`src/rtl/branch_resolve_if.sv`:
```
// rtl/branch_resolve_if.sv - fetch/EX inputs plus training, redirect and counter outputs of the branch resolve unit
interface branch_resolve_if #(
   parameter int PC_W  = 32,
   parameter int CNT_W = 32
);
   logic             if_valid;
   logic [PC_W-1:0]  if_pc;
   logic             if_pred_taken;
   logic [PC_W-1:0]  if_pred_target;
   logic             stall;
   logic             ex_is_branch;
   logic             ex_is_jump;
   logic             ex_taken;
   logic [PC_W-1:0]  ex_target;
   logic             bp_update;
   logic             bp_taken;
   logic [PC_W-1:0]  bp_pc_ex;
   logic [PC_W-1:0]  bp_target_pc;
   logic             redirect;
   logic [PC_W-1:0]  redirect_pc;
   logic             flush;
   logic [CNT_W-1:0] br_count;
   logic [CNT_W-1:0] mispred_count;

   modport master (
      output if_valid, if_pc, if_pred_taken, if_pred_target, stall,
             ex_is_branch, ex_is_jump, ex_taken, ex_target,
      input  bp_update, bp_taken, bp_pc_ex, bp_target_pc,
             redirect, redirect_pc, flush, br_count, mispred_count
   );

   modport slave (
      input  if_valid, if_pc, if_pred_taken, if_pred_target, stall,
             ex_is_branch, ex_is_jump, ex_taken, ex_target,
      output bp_update, bp_taken, bp_pc_ex, bp_target_pc,
             redirect, redirect_pc, flush, br_count, mispred_count
   );
endinterface

```
`src/rtl/branch_resolve_unit.sv`:
```
// rtl/branch_resolve_unit.sv - carries predictions to EX, resolves them, trains the predictor and redirects fetch
module branch_resolve_unit #(
   parameter int PC_W  = 32,
   parameter int CNT_W = 32
) (
   input logic              clk,
   input logic              rst,
   branch_resolve_if.slave  bus
);
   typedef enum logic {RUN = 1'b0, RECOVER = 1'b1} state_t;

   state_t           state, state_next;
   logic             id_v, ex_v, id_pt, ex_pt;
   logic [PC_W-1:0]  id_pc, ex_pc, id_ptgt, ex_ptgt;
   logic             active, taken, br, train, mis, mis_seq;
   logic [PC_W-1:0]  seq_pc, mis_target, redirect_pc_q;
   logic             bp_update_q, bp_taken_q;
   logic [PC_W-1:0]  bp_pc_ex_q, bp_target_pc_q;
   logic [CNT_W-1:0] br_count_q, mispred_count_q;

   assign active = (state == RUN) && !bus.stall && ex_v;
   assign taken  = bus.ex_taken | bus.ex_is_jump;
   assign br     = bus.ex_is_branch | bus.ex_is_jump;
   assign train  = active & br;
   assign seq_pc = ex_pc + PC_W'(4);

   // A predicted-taken non-branch is a BTB alias: fall through, but never train on it.
   always_comb begin
      mis_seq    = ex_pt & (!br | !taken);
      mis        = active & (mis_seq
                   | (br & !ex_pt & taken)
                   | (br & ex_pt & taken & (ex_ptgt != bus.ex_target)));
      mis_target = mis_seq ? seq_pc : bus.ex_target;
   end

   always_ff @(posedge clk or posedge rst) begin
      if (rst) state <= RUN;
      else     state <= state_next;
   end

   always_comb begin
      state_next      = state;
      bus.redirect    = 1'b0;
      bus.flush       = 1'b0;
      bus.redirect_pc = '0;
      case (state)
         RUN: if (mis) state_next = RECOVER;
         RECOVER: begin
            state_next      = RUN;
            bus.redirect    = 1'b1;
            bus.flush       = 1'b1;
            bus.redirect_pc = redirect_pc_q;
         end
         default: state_next = RUN;
      endcase
   end

   // Pipeline slots; RECOVER shifts in a bubble so the wrong-path fetch is dropped.
   always_ff @(posedge clk or posedge rst) begin
      if (rst) begin
         id_v    <= 1'b0;
         id_pt   <= 1'b0;
         id_pc   <= '0;
         id_ptgt <= '0;
         ex_v    <= 1'b0;
         ex_pt   <= 1'b0;
         ex_pc   <= '0;
         ex_ptgt <= '0;
      end else if (state == RECOVER) begin
         id_v    <= 1'b0;
         ex_v    <= 1'b0;
      end else if (mis) begin
         id_v    <= 1'b0;
         ex_v    <= 1'b0;
      end else if (!bus.stall) begin
         ex_v    <= id_v;
         ex_pt   <= id_pt;
         ex_pc   <= id_pc;
         ex_ptgt <= id_ptgt;
         id_v    <= bus.if_valid;
         id_pt   <= bus.if_pred_taken;
         id_pc   <= bus.if_pc;
         id_ptgt <= bus.if_pred_target;
      end
   end

   always_ff @(posedge clk or posedge rst) begin
      if (rst) begin
         bp_update_q     <= 1'b0;
         bp_taken_q      <= 1'b0;
         bp_pc_ex_q      <= '0;
         bp_target_pc_q  <= '0;
         redirect_pc_q   <= '0;
         br_count_q      <= '0;
         mispred_count_q <= '0;
      end else begin
         bp_update_q    <= train;
         bp_taken_q     <= train & taken;
         bp_pc_ex_q     <= train ? ex_pc : '0;
         bp_target_pc_q <= train ? bus.ex_target : '0;
         if (mis) redirect_pc_q <= mis_target;
         if (train && (br_count_q != {CNT_W{1'b1}}))
            br_count_q <= br_count_q + CNT_W'(1);
         if (mis && (mispred_count_q != {CNT_W{1'b1}}))
            mispred_count_q <= mispred_count_q + CNT_W'(1);
      end
   end

   assign bus.bp_update     = bp_update_q;
   assign bus.bp_taken      = bp_taken_q;
   assign bus.bp_pc_ex      = bp_pc_ex_q;
   assign bus.bp_target_pc  = bp_target_pc_q;
   assign bus.br_count      = br_count_q;
   assign bus.mispred_count = mispred_count_q;
endmodule

```
`src/flat_wrapper.sv`:
```
// flat-port wrapper written by rule: the top's interface ports become plain ports
module branch_resolve_unit_flat 
#(
   parameter int PC_W  = 32,
   parameter int CNT_W = 32
)
  (clk, rst, bus_if_valid, bus_if_pc, bus_if_pred_taken, bus_if_pred_target, bus_stall, bus_ex_is_branch, bus_ex_is_jump, bus_ex_taken, bus_ex_target, bus_bp_update, bus_bp_taken, bus_bp_pc_ex, bus_bp_target_pc, bus_redirect, bus_redirect_pc, bus_flush, bus_br_count, bus_mispred_count);
  branch_resolve_if #(.PC_W(PC_W), .CNT_W(CNT_W)) bus_i ();
  input logic clk;
  input logic rst;
  input wire logic [$bits(bus_i.if_valid)-1:0] bus_if_valid;
  input wire logic [$bits(bus_i.if_pc)-1:0] bus_if_pc;
  input wire logic [$bits(bus_i.if_pred_taken)-1:0] bus_if_pred_taken;
  input wire logic [$bits(bus_i.if_pred_target)-1:0] bus_if_pred_target;
  input wire logic [$bits(bus_i.stall)-1:0] bus_stall;
  input wire logic [$bits(bus_i.ex_is_branch)-1:0] bus_ex_is_branch;
  input wire logic [$bits(bus_i.ex_is_jump)-1:0] bus_ex_is_jump;
  input wire logic [$bits(bus_i.ex_taken)-1:0] bus_ex_taken;
  input wire logic [$bits(bus_i.ex_target)-1:0] bus_ex_target;
  output wire logic [$bits(bus_i.bp_update)-1:0] bus_bp_update;
  output wire logic [$bits(bus_i.bp_taken)-1:0] bus_bp_taken;
  output wire logic [$bits(bus_i.bp_pc_ex)-1:0] bus_bp_pc_ex;
  output wire logic [$bits(bus_i.bp_target_pc)-1:0] bus_bp_target_pc;
  output wire logic [$bits(bus_i.redirect)-1:0] bus_redirect;
  output wire logic [$bits(bus_i.redirect_pc)-1:0] bus_redirect_pc;
  output wire logic [$bits(bus_i.flush)-1:0] bus_flush;
  output wire logic [$bits(bus_i.br_count)-1:0] bus_br_count;
  output wire logic [$bits(bus_i.mispred_count)-1:0] bus_mispred_count;
  assign bus_i.if_valid = bus_if_valid;
  assign bus_i.if_pc = bus_if_pc;
  assign bus_i.if_pred_taken = bus_if_pred_taken;
  assign bus_i.if_pred_target = bus_if_pred_target;
  assign bus_i.stall = bus_stall;
  assign bus_i.ex_is_branch = bus_ex_is_branch;
  assign bus_i.ex_is_jump = bus_ex_is_jump;
  assign bus_i.ex_taken = bus_ex_taken;
  assign bus_i.ex_target = bus_ex_target;
  assign bus_bp_update = bus_i.bp_update;
  assign bus_bp_taken = bus_i.bp_taken;
  assign bus_bp_pc_ex = bus_i.bp_pc_ex;
  assign bus_bp_target_pc = bus_i.bp_target_pc;
  assign bus_redirect = bus_i.redirect;
  assign bus_redirect_pc = bus_i.redirect_pc;
  assign bus_flush = bus_i.flush;
  assign bus_br_count = bus_i.br_count;
  assign bus_mispred_count = bus_i.mispred_count;
  branch_resolve_unit #(.PC_W(PC_W), .CNT_W(CNT_W)) u_core (.clk(clk), .rst(rst), .bus(bus_i));
endmodule
```
`config.mk`:
```
export PLATFORM = ihp-sg13g2
export DESIGN_NAME = branch_resolve_unit_flat
export DESIGN_NICKNAME = d
export VERILOG_FILES = /design/src/rtl/branch_resolve_if.sv /design/src/rtl/branch_resolve_unit.sv /design/src/flat_wrapper.sv
export SDC_FILE = /design/constraint.sdc
export NUM_CORES = 1
export LEC_CHECK = 0
export ABC_AREA = 1
export BUFFER_PORTS_ARGS = -buffer_cell sg13g2_buf_2
export CORE_MARGIN = 25
export CORE_UTILIZATION = 33
export CTS_CLUSTER_DIAMETER = 120
export CTS_CLUSTER_SIZE = 8
export DETAILED_ROUTE_END_ITERATION = 10
export GPL_ROUTABILITY_DRIVEN = 0
export PLACE_DENSITY = 0.63
export SLEW_MARGIN = 5
export SYNTH_ARGS = -nofsm -noshare
export SYNTH_HDL_FRONTEND = slang
export SYNTH_SLANG_ARGS = --single-unit
```
`constraint.sdc`:
```
create_clock -name clk -period 5.4 [get_ports clk]
set_input_delay 0.54 -clock clk [delete_from_list [all_inputs] [get_ports clk]]
set_output_delay 0.54 -clock clk [all_outputs]
set_load 0.1 [all_outputs]
```
Word level (Yosys, flattened, before mapping)
Index checks and enable logic that the tools add are counted.
{"block": "classes", "bitwise_logic": 17, "reduce_logical": 9, "mux": 13, "n_addsub": 3, "n_eq_ne": 4}
{"op": "$mux 32", "n": 4}
{"op": "$add 32x1->32 const B", "n": 2}
{"op": "$ne 32x32->1 const B", "n": 2}
{"op": "$add 32x3->32 const B", "n": 1}
{"op": "$ne 32x32->1", "n": 1}
{"op": "$and 1x1->1", "n": 9}
{"op": "$mux 1", "n": 8}
{"op": "$or 1x1->1", "n": 5}
{"op": "$logic_and 1x1->1", "n": 4}
{"op": "$logic_not 1->1", "n": 4}
{"op": "$ne 3x1->1 const B", "n": 1}
{"op": "$not 1->1", "n": 3}
{"op": "$reduce_and 3->1", "n": 1}
{"op": "$pmux 1 s2", "n": 1}
{"block": "totals", "elab_cells": 62, "ff_bits": 295}

Logic depth before layout (Yosys ltp)
Gate-level depths: netlist of the first run.
{"block": "logic_depth", "word_depth": 9, "ltp_mapped": 19}

Worst setup path before layout of the first run
No wires, ideal clock.
{"block": "synth_timing", "path_type": "register -> register", "from": "register u_core.mispred_count_q[0], in the netlist u_core.bus.mispred_count[0]", "to": "register u_core.mispred_count_q[1], in the netlist u_core.bus.mispred_count[1]", "required_ns": 5.277, "path_stages_with_launch": 19, "arrival_ns": 2.293, "path_buffers": 3, "slack_ns": 2.984, "setup_time_ns": 0.123, "cell_sequence": "dfrbpq_1 nand3_1 nor2b_2 nand2_2 nor2_2 nand3_1 nor2_2 nand2_2 nor2_2 nand3_1 nor2_2 nand3_1 nor3_2 nand3_1 nand2_2 buf_8 buf_16 buf_8 o21ai_1"}
{"block": "synth_via", "elab_chain_cells": 2, "elab_cells_between_ends": 3}
{"element": "from (decl)", "line": "branch_resolve_unit.sv:19", "rtl": "logic [CNT_W-1:0] br_count_q, mispred_count_q;"}
{"element": "from (signal assigned)", "line": "branch_resolve_unit.sv:105", "rtl": "mispred_count_q <= mispred_count_q + CNT_W'(1);"}
{"element": "branches (longest 2 deep; another with $add 32x1->32)"}
Several ways; the timed one is not identified.
A chain may end at the register's enable or synchronous reset.

Worst setup path in the final report of the first run
{"block": "layout_timing", "from": "register u_core.mispred_count_q[0], in the netlist u_core.bus.mispred_count[0]", "to": "register u_core.mispred_count_q[2], in the netlist u_core.bus.mispred_count[2]"}
The elaborated chain is that of the path after synthesis.

==> impl_results.md, run 1 <==
- Status: finished clean
- R2R depth: 19
- Final #Nets: 1,851
- P_leak: 2800 nW
- CP bufs+invs: 3
- Compound-cell area share of the yosys netlist: 8.42%
- Initial core utilization: 33.6%
- Hold_sp: u_core.bus.br_count[3]$_DFFE_PP0P_
- Final Cell Area: 0.0286 mm2
- Worst Path Arrival: 2.85 ns
- Post-Syn Area: 0.0238 mm2
- GR Overflow Total: 0
- Global-route wire length before repair: 84,000 um
- Area leader, netlist: dfrbpq_1
- RR Endpoint: u_core.bus.mispred_count[2]$_DFFE_PP0P_
- Post-DP HPWL: 47,900 um
- IO Count: 268
- Synthesis-stage register bit count: 295
- Core area: 0.0710 mm2
- Fmax: 0.374 GHz
- Clock slew seen by the registers of the worst setup and hold paths: 0.03 ns
- Number of routed nets with antenna violations: 0
- Synthesis warning total: 1
- Initial DRC count: 416
- Worst path depth: 19
- Final setup fails: 0
- Sw Share: 23.4%
- Die Ht: 319 um
- Data required, critical path: 5.58 ns
- Diode count: 0
- CP most frequent cell: nand3_1
- Post-synthesis xor/xnor area fraction: 4.20%
- Root buffer cell: buf_8
- Max clock buf depth: 3
- Delay-heaviest family, CP: simple AND/OR/NAND/NOR gates
- Total Wirelength: 58,400 um
- RSZ-0062 raised after global routing: no
- Sequential area share after synthesis: 60.6%
- Synthesis-to-layout area growth: 20.1%
- Synth top area share: 60.6%
- R2r startpoint: u_core.bus.mispred_count[0]$_DFFE_PP0P_
- Hold Fails Final Rpt: 0
- Seq pwr share: 56.4%
- Crit. Startpoint: u_core.bus.mispred_count[0]$_DFFE_PP0P_
- Crit path time final: 2.67 ns
- Syn_nets: 1,474
- Largest family of logic cells by synthesized area: simple AND/OR/NAND/NOR gates
- Power Density: 229 mW/mm2
- Worst-skew pair later-pin latency: 0.32 ns
- CTS tree: built
- WL/cell: 33.4 um
- Crit. End Element: flop
- CTS Buf Count: 46
- Top_reg_cell synth: dfrbpq_1
- Area fraction in and, or, nand and nor cells after synthesis: 16.5%
- Via density: 5.82
- CP peak stage delay: 0.24 ns
- H-tree Lvls: 3
- Pin count of the biggest net entering global routing: 9
- Commonest cells post-synth: dfrbpq_1 (295), inv_1 (192), nand2_1 (189)
- Top-count cell post-synth: dfrbpq_1
- Via count: 10,200
- DP Area: 0.0266 mm2
- Top cells by area, synth: dfrbpq_1 (61%), nand2_1 (5.8%), nor2_1 (4.8%), inv_1 (4.4%), o21ai_1 (3.8%)
- Clk pwr share: 28.2%
- Setup TNS: 0 ns
- Synthesized area per cell: 17.4 um2
- Die ar.: 0.102 mm2
- CP Max Fanout: 8
- CP Cell Sequence: nand3_1 -> nor2b_2 -> nand2_2 -> nor2_2 -> nand3_1 -> nor2_2 -> nand2_2 -> nor2_2 -> nand3_1 -> nor2_2 -> nand3_1 -> nor3_2 -> nand3_1 -> nand2_2 -> buf_1 -> buf_1 -> buf_1 -> nand2_1 -> o21ai_1
- Rows: 70
- Gr usage total: 7.35%
- Number of distinct library cells after synthesis: 31
- # Taps: 0
- Number of global-route vias before repair: 10,700
- Hold crit path type: reg2reg
- Proportion of layout cells with a drive suffix above 1: 19.3%
- Filler cell count: 4,439
- Post-CTS sizing: 0
- Pins over their slew limit: 0
- Maximum VDD drop: 2510 uV
- Worst-margin pin slew: 0.299 ns
- Internal power: 5.01 mW
- Critical-path top delay cell: dfrbpq_1
- Slew margin rel.: 88.1%
- Reg2Reg Setup Slack: 2.73 ns
- Startpoint Class: flop
- Worst Setup Path Type: reg2reg
- Cells after Synth: 1,370
- Net Switching: 1.53 mW
- Final period utilization: 49.5%
- Clock Skews: 0.0129 ns
- Hold_buf cts: 0
- Drt drc: 0
- Post-CTS setup buffer count: 0
- Comb pwr share: 15.4%
- IO Port Bufs: 267
- Drt pass-1 iters: 4
- Max-fanout violation count: 0
- Max_cap viols: 0
- CP endpoint: u_core.bus.mispred_count[2]$_DFFE_PP0P_
- CTS Sinks: 295
- Die width: 319 um
- Initial antenna violation count: 0
- Mux contribution to synthesized area: 3.42%
## layout by cell type (no fill, tap or decap), types with 45 or more instances in the layout
| master | count |
|---|---|
| dfrbpq_1 | 295 |
| nor2_1 | 158 |
| inv_1 | 192 |
| mux2_1 | 45 |
| nand2_1 | 189 |
| xnor2_1 | 53 |
| o21ai_1 | 101 |
| buf_1 | 125 |
| buf_2 | 267 |
| a21oi_1 | 93 |
## how the worst min path moves through the flow
stage                                            to  slack (ns)  depth (start not counted)
3_5_place_dp     u_core.bus.br_count[3]$_DFFE_PP0P_        0.28                          1
6_report         u_core.bus.br_count[3]$_DFFE_PP0P_        0.28                          1
5_1_grt        u_core.redirect_pc_q[28]$_DFFE_PP0P_        0.30                          2
3_3_place_gp     u_core.bus.br_count[7]$_DFFE_PP0P_        0.28                          1
4_1_cts                     u_core.ex_v$_DFFE_PP0P_        0.28                          2
2_1_floorplan  u_core.redirect_pc_q[23]$_DFFE_PP0P_        0.27                          2
## layout make-up
| class | instances | area (um2) | area share (%) |
|---|---|---|---|
| sequential | 295 | 14500 | 50.5 |
| clock inverter | 1 | 5.44 | 0.0190 |
| inverter | 193 | 1050 | 3.68 |
| timing repair buffer | 392 | 3330 | 11.6 |
| clock buffer | 49 | 2030 | 7.08 |
| multi-input combinational | 819 | 7760 | 27.1 |
## per-layer routing
layer	wire length, um	up-vias	GRT usage, %
Metal5	0	-	0
Metal1	-	5360	-
Metal2	30700	4727	17.5
Metal4	442	0	0
Metal3	27300	88	12.3
## per-stage QoR
stage / instances / setup slack (ns) / total power, mW / util [%] / hold slack [ns]
after floorplan: 1370 / 2.14 / 4.42 / - / 0.268
after CTS: 1749 / 2.70 / 6.58 / 40.3 / 0.284
after global placement: 1699 / 2.50 / 4.71 / 37.5 / 0.275
after detailed placement: 1699 / 2.44 / 4.73 / 37.5 / 0.280
after global routing: 1749 / 2.42 / 6.77 / 40.3 / 0.298
final: 1749 / 2.73 / 6.55 / 40.3 / 0.281
## power groups by stage
stage | logic (mW) | clock network (mW) | registers, mW
after floorplan | 0.551 | 0 | 3.87
after global routing | 1.10 | 1.94 | 3.73
after global placement | 1.00 | 0 | 3.71
after detailed placement | 1.01 | 0 | 3.72
final | 1.01 | 1.85 | 3.69
after CTS | 1.01 | 1.87 | 3.70
## kinds of logic after synthesis
kind of cell / count (synthesis)
buf+inv: 256
flops: 295
xor+xnor: 69
compound gates: 215
simple gates: 490
mux: 45
## flip-flops by register name, summed over array words and instances (netlist names)
signal / count
u_core.id_ptgt: 32
u_core.ex_ptgt: 32
u_core.bus.br_count: 32
u_core.ex_pc: 32
u_core.id_v: 1
u_core.bus.bp_target_pc: 32
u_core.redirect_pc_q: 32
u_core.bus.bp_update: 1
u_core.bus.mispred_count: 32
u_core.id_pc: 32
u_core.state: 1
u_core.bus.bp_taken: 1
u_core.bus.bp_pc_ex: 32
u_core.ex_pt: 1
u_core.id_pt: 1
u_core.ex_v: 1
No activity file was read; power rests on OpenSTA's default activity.
==> run 2, diff against run 1 <==
ABC_AREA = 0   (was 1)
PLACE_DENSITY = 0.61   (was 0.63)
clock period = 2.5 ns   (was 5.4 ns; I/O delays follow)
==> impl_results.md, run 2 <==
- Post-Syn Area: 0.0234 mm2
- Hold_sp: bus_ex_target[7]
- Area fraction in and, or, nand and nor cells after synthesis: 13.4%
- IO Port Bufs: 267
- RSZ-0062 raised after global routing: no
- Crit path time final: 2.06 ns
- Data required, critical path: 2.70 ns
- Number of routed nets with antenna violations: 0
- Commonest cells post-synth: dfrbpq_1 (295), mux2_1 (152), and2_1 (109)
- Via density: 6.07
- Core Util, Final: 39.9%
- Total Wirelength: 54,000 um
- Largest family of logic cells by synthesized area: simple AND/OR/NAND/NOR gates
- Die Ht: 316 um
- Worst Hold Path Cells: 2
- Maximum VDD drop: 5740 uV
- H-tree Lvls: 3
- CTS Sinks: 295
- Synth top area share: 61.7%
- Drt drc: 0
- Post-CTS sizing: 0
- Synthesis-to-layout area growth: 19.8%
- Worst-skew pair later-pin latency: 0.32 ns
- Synthesis-stage register bit count: 295
- R2R depth: 9
- Max clock buf depth: 3
- GR Overflow Total: 0
- Final setup fails: 0
- Top-count cell post-synth: dfrbpq_1
- CP Cell Sequence: nand4_1 -> nor2_1 -> nand4_1 -> or4_1 -> nor2_2 -> buf_1 -> buf_1 -> nor4_1 -> xor2_1
- Critical-path top delay cell: or4_1
- Pin count of the biggest net entering global routing: 9
- Leading cell type in the layout, fill and taps excluded: dfrbpq_1
- WHS Endpoint: u_core.bus.bp_target_pc[7]$_DFF_PP0_
- Via count: 8,615
- Number of global-route vias before repair: 9,349
- Worst-margin pin slew: 0.326 ns
- CTS tree: built
- Sequential area share after synthesis: 61.7%
- Fmax: 0.486 GHz
- Cells after Synth: 1,045
- Metal2 Routed Length: 27,500 um
- Syn_nets: 1,149
- Post-synthesis xor/xnor area fraction: 6.94%
- Reg2Reg Setup Slack: 0.44 ns
- Clock Skews: 0.0110 ns
- Startpoint Class: flop
- R2r startpoint: u_core.bus.mispred_count[1]$_DFFE_PP0P_
- Crit. End Element: flop
- Detail Route Metal3 WL: 26,000 um
- Max_cap viols: 0
- Number of distinct library cells after synthesis: 30
- Gr usage total: 6.99%
- Most frequent cells in the layout: dfrbpq_1 (295), buf_2 (278), mux2_1 (152), and2_1 (109), buf_1 (101)
- Hold crit path type: in2reg
- Root buffer cell: buf_8
- Diode count: 0
- IO Count: 268
- Worst Setup Path Type: reg2reg
- WL/cell: 38.0 um
- RR Endpoint: u_core.bus.mispred_count[17]$_DFFE_PP0P_
- Initial DRC count: 364
- Max-fanout violation count: 0
- Drt pass-1 iters: 4
- Synthesized area per cell: 22.4 um2
- Clock slew seen by the registers of the worst setup and hold paths: 0.03 ns
- Top_reg_cell synth: dfrbpq_1
- Mux contribution to synthesized area: 11.8%
- Synthesis warning total: 1
- CP peak stage delay: 0.35 ns
- Compound-cell area share of the yosys netlist: 2.16%
- CTS Buf Count: 47
- Post-CTS setup buffer count: 0
- Area leader, netlist: dfrbpq_1
- Setup TNS: 0 ns
- Power Density: 563 mW/mm2
- # Taps: 0
- Global-route wire length before repair: 76,700 um
- Filler cell count: 4,220
- Top cells by area, synth: dfrbpq_1 (62%), mux2_1 (12%), and2_1 (4.2%), xor2_1 (3.9%), xnor2_1 (3.0%)
- Core area: 0.0704 mm2
- P_leak: 2840 nW
- Status: finished clean
- Die ar.: 0.100 mm2
- Final period utilization: 82.3%
- Post-DP HPWL: 43,900 um
- Rows: 70
- Proportion of layout cells with a drive suffix above 1: 24.3%
- Worst Path Arrival: 2.25 ns
- Pins over their slew limit: 0
- Hold_buf cts: 0
- Initial antenna violation count: 0
- Die width: 316 um
- Initial core utilization: 33.3%
- Metal4 Routed Length: 462 um
- Final #Nets: 1,520
- Slew margin rel.: 87.0%
- CP Max Fanout: 8
- Hold Fails Final Rpt: 0
-- run 2: through the flow --
stage	instances	power [mW]	hold WS (ns)	cell area, um2	setup WS, ns
2_1_floorplan	1045	11.0	0.261	23400	0.618
3_3_place_gp	1367	11.8	0.271	26000	0.411
3_5_place_dp	1367	11.8	0.277	26000	0.419
4_1_cts	1419	15.9	0.0777	28100	0.499
5_1_grt	1419	16.4	0.0619	28100	0.323
6_report	1419	15.8	0.110	28100	0.443
-- run 2: worst max-delay path, delay by kind of cell, from the launching register on --
kind	cells	cell delay (ns)
xor+xnor	1	0.10
buf+inv	2	0.36
flops	1	0.24
simple gates	6	1.25
-- run 2: layer usage --
metal   vias up  GRT usage [%]  share of wire [%]
Metal5        -              0                  0
Metal3       65           12.2                 48
Metal2     4031           16.1                 51
Metal4        0         0.0299               0.86
Metal1     4519              -                  -
-- run 2: power by group --
| part | internal (mW) | switching (mW) | total [mW] |
|---|---|---|---|
| Clock | 2.64 | 1.40 | 4.04 |
| Combinational | 1.25 | 1.76 | 3.01 |
| Sequential | 8.08 | 0.664 | 8.75 |
-- run 2: cells by family (layout without fill, tap and decap cells) --
family	after synthesis	in the layout
DFF	295	295
buffers and inverters	86	460
and+or+nand+nor	346	346
AOI/OAI and AO/OA	54	54
xor gates and xnor gates	112	112
muxes	152	152
-- run 2: worst max path at each step --
stage / slack, ns / depth (start not counted) / end / startpoint
after floorplan: 0.62 / 11 / u_core.bus.mispred_count[12]$_DFFE_PP0P_ / u_core.bus.mispred_count[12]$_DFFE_PP0P_
after global placement: 0.41 / 11 / u_core.bus.mispred_count[30]$_DFFE_PP0P_ / bus_ex_target[4]
after detailed placement: 0.42 / 11 / u_core.redirect_pc_q[2]$_DFFE_PP0P_ / bus_ex_target[3]
after CTS: 0.50 / 9 / u_core.bus.mispred_count[10]$_DFFE_PP0P_ / u_core.bus.mispred_count[12]$_DFFE_PP0P_
after global routing: 0.32 / 9 / u_core.bus.mispred_count[17]$_DFFE_PP0P_ / u_core.bus.mispred_count[1]$_DFFE_PP0P_
final: 0.44 / 9 / u_core.bus.mispred_count[17]$_DFFE_PP0P_ / u_core.bus.mispred_count[1]$_DFFE_PP0P_
-- run 2: cell type report --
cell class              instances  area [um2]  area share (%)
clock inverters                 2        12.7          0.0452
inverters                      23         134           0.478
repair buffers                385        3370            12.0
clock buffers                  50        2070            7.38
flip-flops and latches        295       14500            51.5
multi-input cells             664        8040            28.6
